`config.mk`:
```
export PLATFORM = ihp-sg13g2
export DESIGN_NAME = input_conditioner_bank
export DESIGN_NICKNAME = d
export VERILOG_FILES = /design/src/rtl/input_conditioner_bank.sv
export SDC_FILE = /design/constraint.sdc
export NUM_CORES = 1
export LEC_CHECK = 0
export CORE_MARGIN = 17
export CORE_UTILIZATION = 50
export CTS_CLUSTER_DIAMETER = 60
export DETAILED_ROUTE_END_ITERATION = 7
export DONT_BUFFER_PORTS = 1
export GPL_TIMING_DRIVEN = 1
export PLACE_DENSITY_LB_ADDON = 0.12
export SLEW_MARGIN = 10
export SYNTH_ARGS = -nofsm -noshare
export SYNTH_HDL_FRONTEND = slang
export SYNTH_SLANG_ARGS = --single-unit
export TNS_END_PERCENT = 10
```
`constraint.sdc`:
```
create_clock -name clk -period 1 [get_ports clk]
set_clock_uncertainty 0.15 [all_clocks]
set_input_delay 0.05 -clock clk [delete_from_list [all_inputs] [get_ports clk]]
set_output_delay 0.05 -clock clk [all_outputs]
set_load 0.005 [all_outputs]
```
`src/rtl/input_conditioner_bank.sv`:
```
// input_conditioner_bank: per-channel 2-flop sync, polarity select, debounce and edge pulses.
// Optional sticky event flags when INPUTCOND_STICKY_EN is defined.
module input_conditioner_bank #(
  parameter int N  = 4,
  parameter int T  = 4,
  parameter int CW = 8
) (
  input  logic         clk,
  input  logic         reset,
  input  logic [N-1:0] pin,
  input  logic [N-1:0] invert,
`ifdef INPUTCOND_STICKY_EN
  input  logic [N-1:0] clear_events,
  output logic [N-1:0] rise_seen,
  output logic [N-1:0] fall_seen,
`endif
  output logic [N-1:0] conditioned,
  output logic [N-1:0] rising,
  output logic [N-1:0] falling,
  output logic         any_edge
);
  localparam logic [CW-1:0] LAST = CW'(T - 1);
  logic [N-1:0] s1, s2, e, fire;
  logic [CW-1:0] cnt [N];
  assign e = s2 ^ invert;
  assign any_edge = |(rising | falling);
  // fire only when the mismatch has persisted T consecutive cycles
  always_comb begin
    fire = '0;
    for (int i = 0; i < N; i++) fire[i] = (e[i] != conditioned[i]) && (cnt[i] == LAST);
  end
  always_ff @(posedge clk) begin
    if (reset) begin
      s1          <= '0;
      s2          <= '0;
      conditioned <= '0;
      rising      <= '0;
      falling     <= '0;
      for (int i = 0; i < N; i++) cnt[i] <= '0;
    end else begin
      s1          <= pin;
      s2          <= s1;
      conditioned <= conditioned ^ fire;
      rising      <= fire & e;
      falling     <= fire & ~e;
      for (int i = 0; i < N; i++)
        cnt[i] <= (e[i] == conditioned[i] || fire[i]) ? '0 : cnt[i] + 1'b1;
    end
  end
`ifdef INPUTCOND_STICKY_EN
  // set wins over clear
  always_ff @(posedge clk) begin
    if (reset) begin
      rise_seen <= '0;
      fall_seen <= '0;
    end else begin
      rise_seen <= rising | (rise_seen & ~clear_events);
      fall_seen <= falling | (fall_seen & ~clear_events);
    end
  end
`endif
endmodule

```
==> summary.txt, run 1 <==
Outcome
  – Run status: finished with violations
  – Violated checks: hold timing, setup timing

Route
  – Residual DRC: 0
  – Vias: about 1,600
  – First-pass iteration count of the detailed router: 4
  – WL per Instance: around 18 um
  – Post-Route WL: about 6 mm
  – DRT iter0 DRCs: 96
  – DRT antenna net count: 0
  – Via-to-Cell Ratio: between 4 and 5

Clocking
  – CTS tree: done
  – Hold buffers post-CTS: 14
  – Clk slew on worst S/H paths: ~50 ps
  – Clock Latency Late Sink: 240 ps
  – H-tree levels: 3
  – Longest Clk Path Bufs: 2
  – TritonCTS Sinks: 52
  – Root buffer cell: buf_4
  – CTS Buf Count: 9

STA
  – Tightest Pin Transition: between 300 and 400 ps
  – Time the worst path needs with I/O delays and setup: about 1100 ps
  – Maximum clock frequency: between 0.8 and 0.9 GHz
  – Max-fanout violation count: 0
  – Hold slack: -83.9 ps
  – Final hold vios: 9
  – Period utilisation layout: 114%
  – Final setup viols: 40
  – Final WS setup: -137 ps
  – Rel. slew slack: between 80 and 90%
  – RSZ-0062 raised after global routing: yes
  – Slew Viols, Final: 0

Final layout
  – Area Overhead vs Synth: 29.6%
  – Ant. Diodes: 0
  – Layout cell share with drive strength beyond 1: around 8%
  – Nets: 337
  – Final instance area: between 5000 and 6000 um^2
  – Fillers: 359
  – Utilization after layout: between 60% and 70%

Floorplan
  – # Taps: 0
  – I/O pins: 23
  – Starting density of the core: between 50% and 60%
  – Die X-Extent: around 120 um
  – FP Rows: 23
  – Die area: 15,500 um^2
  – Die Y: roughly 120 um
  – Total core area: ~7800 um^2

Logic synthesis
  – Synth top cells by count: dfrbpq_1 (52), nor2_1 (30), xor2_1 (22), nand2_1 (16), xnor2_1 (14)
  – Sequential share of the synthesized area: between 60% and 70%
  – Cell variety after synth: 22
  – Top cell type's share of synthesized area: between 60% and 70%
  – Cells after Synth: between 150 and 200
  – Syn avg cell area: slightly above 20 um^2
  – Top FF cell, synth: dfrbpq_1
  – Mapped cell area: roughly 4000 um^2
  – Seq cells post-synth: between 50 and 60
  – Yosys top cell by area: dfrbpq_1
  – Yosys Warn Count: 1
  – Area contributors post-synth: dfrbpq_1 (62%), xor2_1 (7.8%), nor2_1 (5.3%)
  – Most common cell in the netlist: dfrbpq_1

Pwr
  – Final Power: about 3.9 mW
  – VDD IR-drop max: roughly 4.8 mV
  – PwrDens: around 730 nW/um^2
  – Leak: approximately 180 nW

Critical path
  – Crit path top cell by count: or4_1
  – CP startpoint kind: register
  – Top Family by Delay on Critical Path: simple AND/OR/NAND/NOR gates
  – Required time of the worst setup path: 970 ps
  – Reg2reg setup slack: -140 ps
  – CP bufs+invs: 1
  – Worst EP arrival: ~1100 ps
  – CP endpoint kind: register
  – Cells along the critical path: or4_1, or4_1, buf_1, or2_1, a21oi_2
  – Worst flop-to-flop path startpoint: cnt[0][4]
  – Crit-path max FO: 4
  – Setup CP Type: reg2reg
  – Worst R2R Path Depth: 5
  – Slowest Stage Delay on Critical Path: around 220 ps
  – Critical R2R Capture: conditioned[0]
  – Slowest-stage cell, CP: or4_1

Worst hold path
  – Hold/Removal Path Class: in2reg
  – HP Start: invert[2]
  – Worst hold stages: 3
  – WHS Endpoint: rising[2]

Run
  – Max Cap Viol: 0

Placement
  – Routability cong.: approximately 0.5
  – Post-DP Area: between 4000 and 5000 um^2
  – Post-DP HPWL: about 4.2 mm
  – I/O Buffers: 0

Global routing
  – Initial antenna violation count: 0
  – Number of global-route vias before repair: between 1,500 and 2,000
  – Largest net degree at the start of global routing: 13
  – First-pass GRT wire length: 9.71 mm
  – Overflow after GRT: 0
  – Overall routing resource usage: a little under 6%
==> worst reg2reg max path: cells and delay by family (launching register included) <==
kind / cells / stage delay [ps]
buf+inv: 1 / 90
compound gates: 1 / 50
flops: 1 / 190
simple gates: 3 / 530
==> metal layers <==
metal   up-vias  GRT usage (%)  wire length (um)
Metal1      921              -                 -
Metal2      695           14.5              3210
Metal3       24           9.26              2660
Metal4        0              0               122
Metal5        -              0                 0
==> stage by stage <==
step,setup WS (ps),setup TNS (ps),cells
after CTS,-119,-3230,326
after global routing,-192,-5410,331
final,-137,-3320,331
after detailed placement,-103,-2890,297
after global placement,-90.3,-2370,297
after floorplan,-29.3,-797,250
==> cell families after synthesis <==
logic type      share of synthesized area [%]
compound gates                          0.666
buf+inv                                  1.64
other cells                             0.178
xor+xnor                                 12.8
mux                                     0.444
simple gates                             22.0
flops                                    62.3
==> final cells by class <==
cell class              count  area (um^2)  area share, %
inverters                   2         10.9          0.205
multi-input cells         138         1500           28.4
tie cells                  52          377           7.12
clock buffers              11          145           2.74
flip-flops and latches     52         2560           48.3
repair buffers             72          682           12.9
clock inverters             4         21.8          0.411
==> cells in the final DEF, fill, tap and decap left out, types with 6 or more instances in the layout <==
cell type	n
xnor2_1	14
inv_1	6
dlygate4sd3_1	14
nand3_1	12
or4_1	8
nand2_1	15
buf_4	11
dfrbpq_2	6
buf_1	56
nor2_1	28
nor4_1	6
nor2b_1	8
tiehi	52
xor2_1	22
dfrbpq_1	46
==> worst max-delay path by stage <==
stage	start	endpoint	slack [ps]	cells past startpoint
5_1_grt	cnt[0][4]	conditioned[0]	-190	5
2_1_floorplan	cnt[0][13]	cnt[0][12]	-30	5
4_1_cts	cnt[0][19]	cnt[0][22]	-120	4
6_report	cnt[0][4]	conditioned[0]	-140	5
3_3_place_gp	s2[0]	cnt[0][0]	-90	4
3_5_place_dp	cnt[0][19]	cnt[0][19]	-100	4
==> report_power, final <==
group	internal, mW	switching, mW
Sequential	2.85	0.0152
Combinational	0.0883	0.0909
Clock	0.366	0.451
==> sequential cells by signal, summed over array words and instances, names as in the netlist <==
register     count
cnt             32
conditioned      4
falling          4
rising           4
s1               4
s2               4
==> what timing repair did <==
action,in CTS,in global routing
gates resized for setup,2,6
setup endpoints to repair,42,42
pin swaps,10,8
cloned,0,0
hold endpoints to repair,22,8
setup buffers,0,3
Note: power is estimated with default switching activity, not from simulation.
==> inputs of run 2 (changes only) <==
Clock period 1 ns to 1.1 ns, I/O delays scaled along.
==> summary.txt, run 2 (synthesis gave the netlist of run 1 again) <==
Floorplan
  – # Taps: 0 (unchanged)
  – I/O pins: 23 (unchanged)
  – Die Y: 124 um (unchanged)
  – Total core area: 7800 um^2 (unchanged)
  – Die area: 15,500 um^2 (unchanged)
  – FP Rows: 23 (unchanged)
  – Starting density of the core: 52.4% (unchanged)
  – Die X-Extent: 124 um (unchanged)

Critical path
  – Worst EP arrival: 1050 ps (-50 ps)
  – CP startpoint kind: register
  – Crit path top cell by count: or4_1
  – Cells along the critical path: or4_1, or4_1, buf_1, nor4_2
  – Required time of the worst setup path: 1040 ps (+70 ps)
  – CP endpoint kind: register
  – Slowest-stage cell, CP: dfrbpq_2
  – Slowest Stage Delay on Critical Path: 200 ps (-20 ps)
  – CP bufs+invs: 1 (unchanged)
  – Reg2reg setup slack: -20 ps (+120 ps)
  – Worst flop-to-flop path startpoint: cnt[0][11]
  – Top Family by Delay on Critical Path: simple AND/OR/NAND/NOR gates
  – Setup CP Type: reg2reg
  – Critical R2R Capture: rising[1]
  – Worst R2R Path Depth: 4 (-1)
  – Crit-path max FO: 4 (unchanged)

STA
  – Setup TNS: -36.5 ps (+3280 ps)
  – Final hold vios: 12 (+3)
  – Time the worst path needs with I/O delays and setup: 1120 ps (-20.5 ps)
  – Period utilisation layout: 101% (-12 points)
  – Final WS setup: -16.3 ps (+120 ps)
  – Maximum clock frequency: 0.896 GHz (+1.8%)
  – Max-fanout violation count: 0 (unchanged)
  – Hold slack: -269 ps (-185 ps)
  – Tightest Pin Transition: 163 ps (-153 ps)
  – Final setup viols: 9 (-78%)
  – Slew Viols, Final: 0 (unchanged)
  – RSZ-0062 raised after global routing: yes
  – Rel. slew slack: 93.5% (+6.1 points)

Final layout
  – Nets: 323 (-4.2%)
  – Ant. Diodes: 0 (unchanged)
  – Utilization after layout: 66.4% (-1.5 points)
  – Most frequent cells in the layout: tiehi (52), dfrbpq_1 (48), buf_1 (40), nor2_1 (29), xor2_1 (22)
  – Largest reg by FF count: cnt
  – Area Overhead vs Synth: 26.8%
  – Commonest non-fill, non-tap cell in the layout: tiehi
  – Largest register FFs: 32 (unchanged)
  – Final Non-Filler Cells: 315 (-4.8%)
  – Final instance area: 5180 um^2 (-2.2%)
  – Layout cell share with drive strength beyond 1: 7.62% (-0.54 points)

Global routing
  – GRT Max-Usage Layer: Metal2
  – First-pass GRT wire length: 8.78 mm (-9.6%)
  – Initial antenna violation count: 0 (unchanged)
  – Metal4 Resource Use GR: 0% (unchanged)
  – Overflow after GRT: 0 (unchanged)
  – Metal3 global-route usage: 8.16% (-1.1 points)
  – Largest net degree at the start of global routing: 22 (+9)
  – Overall routing resource usage: 5.08% (-0.70 points)
  – Number of global-route vias before repair: 1,567 (-8.6%)
  – Metal2 Use GR: 12.7% (-1.8 points)

Clocking
  – H-tree levels: 3 (unchanged)
  – Clock Latency Late Sink: 230 ps (about the same)
  – Clk slew on worst S/H paths: 50 ps (about the same)
  – CTS Buf Count: 9 (unchanged)
  – TritonCTS Sinks: 52 (unchanged)
  – CTS tree: done
  – Longest Clk Path Bufs: 2 (unchanged)
  – Root buffer cell: buf_4

Placement
  – I/O Buffers: 0 (unchanged)
  – Post-DP Area: 4690 um^2 (-2.5%)
  – Routability cong.: 0.482 (-3.4%)
  – Post-DP HPWL: 3.86 mm (-7.3%)
  – Placed instance count: 284 (-4.4%)

Route
  – Post-Route WL: 5.42 mm (-9.6%)
  – WL per Instance: 17.2 um (-5.0%)
  – Via-to-Cell Ratio: 4.90 (-1.1%)
  – First-pass iteration count of the detailed router: 5 (+1)
  – DRT iter0 DRCs: 52 (-46%)
  – Residual DRC: 0 (unchanged)
  – DRT antenna net count: 0 (unchanged)
  – Vias: 1,543 (-5.9%)

Worst hold path
  – Worst hold stages: 1 (-2)
  – HP Start: reset
  – WHS Endpoint: conditioned[3]
  – Hold/Removal Path Class: in2reg

Outcome
  – Violated checks: hold timing, setup timing
  – Run status: finished with violations

Run
  – Max Cap Viol: 0 (unchanged)

Pwr
  – VDD IR-drop max: 9.98 mV (+110%)
  – PwrDens: 666 nW/um^2 (-8.6%)
  – Leak: 190 nW (+2.7%)
==> run 2: cell type report <==
type	instances	area, um^2
multi-input cells	138	1510
inverters	2	10.9
tie cells	52	377
fillers	375	2620
clock inverters	4	21.8
repair buffers	58	577
flip-flops and latches	52	2550
clock buffers	9	131
==> run 2: per-stage QoR <==
step	worst slack [ps]	total power, mW
6_report	-16.3	3.45
5_1_grt	-78.9	3.57
4_1_cts	-16.4	3.47
3_5_place_dp	-82.5	2.74
3_3_place_gp	-49.8	2.74
2_1_floorplan	23.9	2.73
==> run 2: how the worst max path moves through the flow <==
stage,depth (start not counted),to,slack [ps],start
floorplan,5,cnt[0][1],20,cnt[0][4]
global placement,4,rising[1],-50,cnt[0][11]
detailed placement,4,rising[1],-80,cnt[0][11]
CTS,4,rising[1],-20,cnt[0][11]
global route,4,rising[1],-80,cnt[0][11]
finish,4,rising[1],-20,cnt[0][11]
==> run 2: timing repair <==
action,4_1_cts,5_1_grt
pin swaps,16,13
setup buffers,2,2
hold buffers,13,1
gates resized for setup,4,6
endpoints found under the setup margin,33,41
hold endpoints to repair,22,14
==> run 2: power breakdown <==
part | switching (mW) | internal, mW
clock network | 0.386 | 0.312
logic | 0.0740 | 0.0746
registers | 0.0147 | 2.59
total | 0.475 | 2.98
==> run 2: per-layer routing <==
layer	up-vias	wire [um]
Metal5	-	0
Metal4	0	5
Metal1	890	-
Metal2	651	2940
Metal3	2	2470
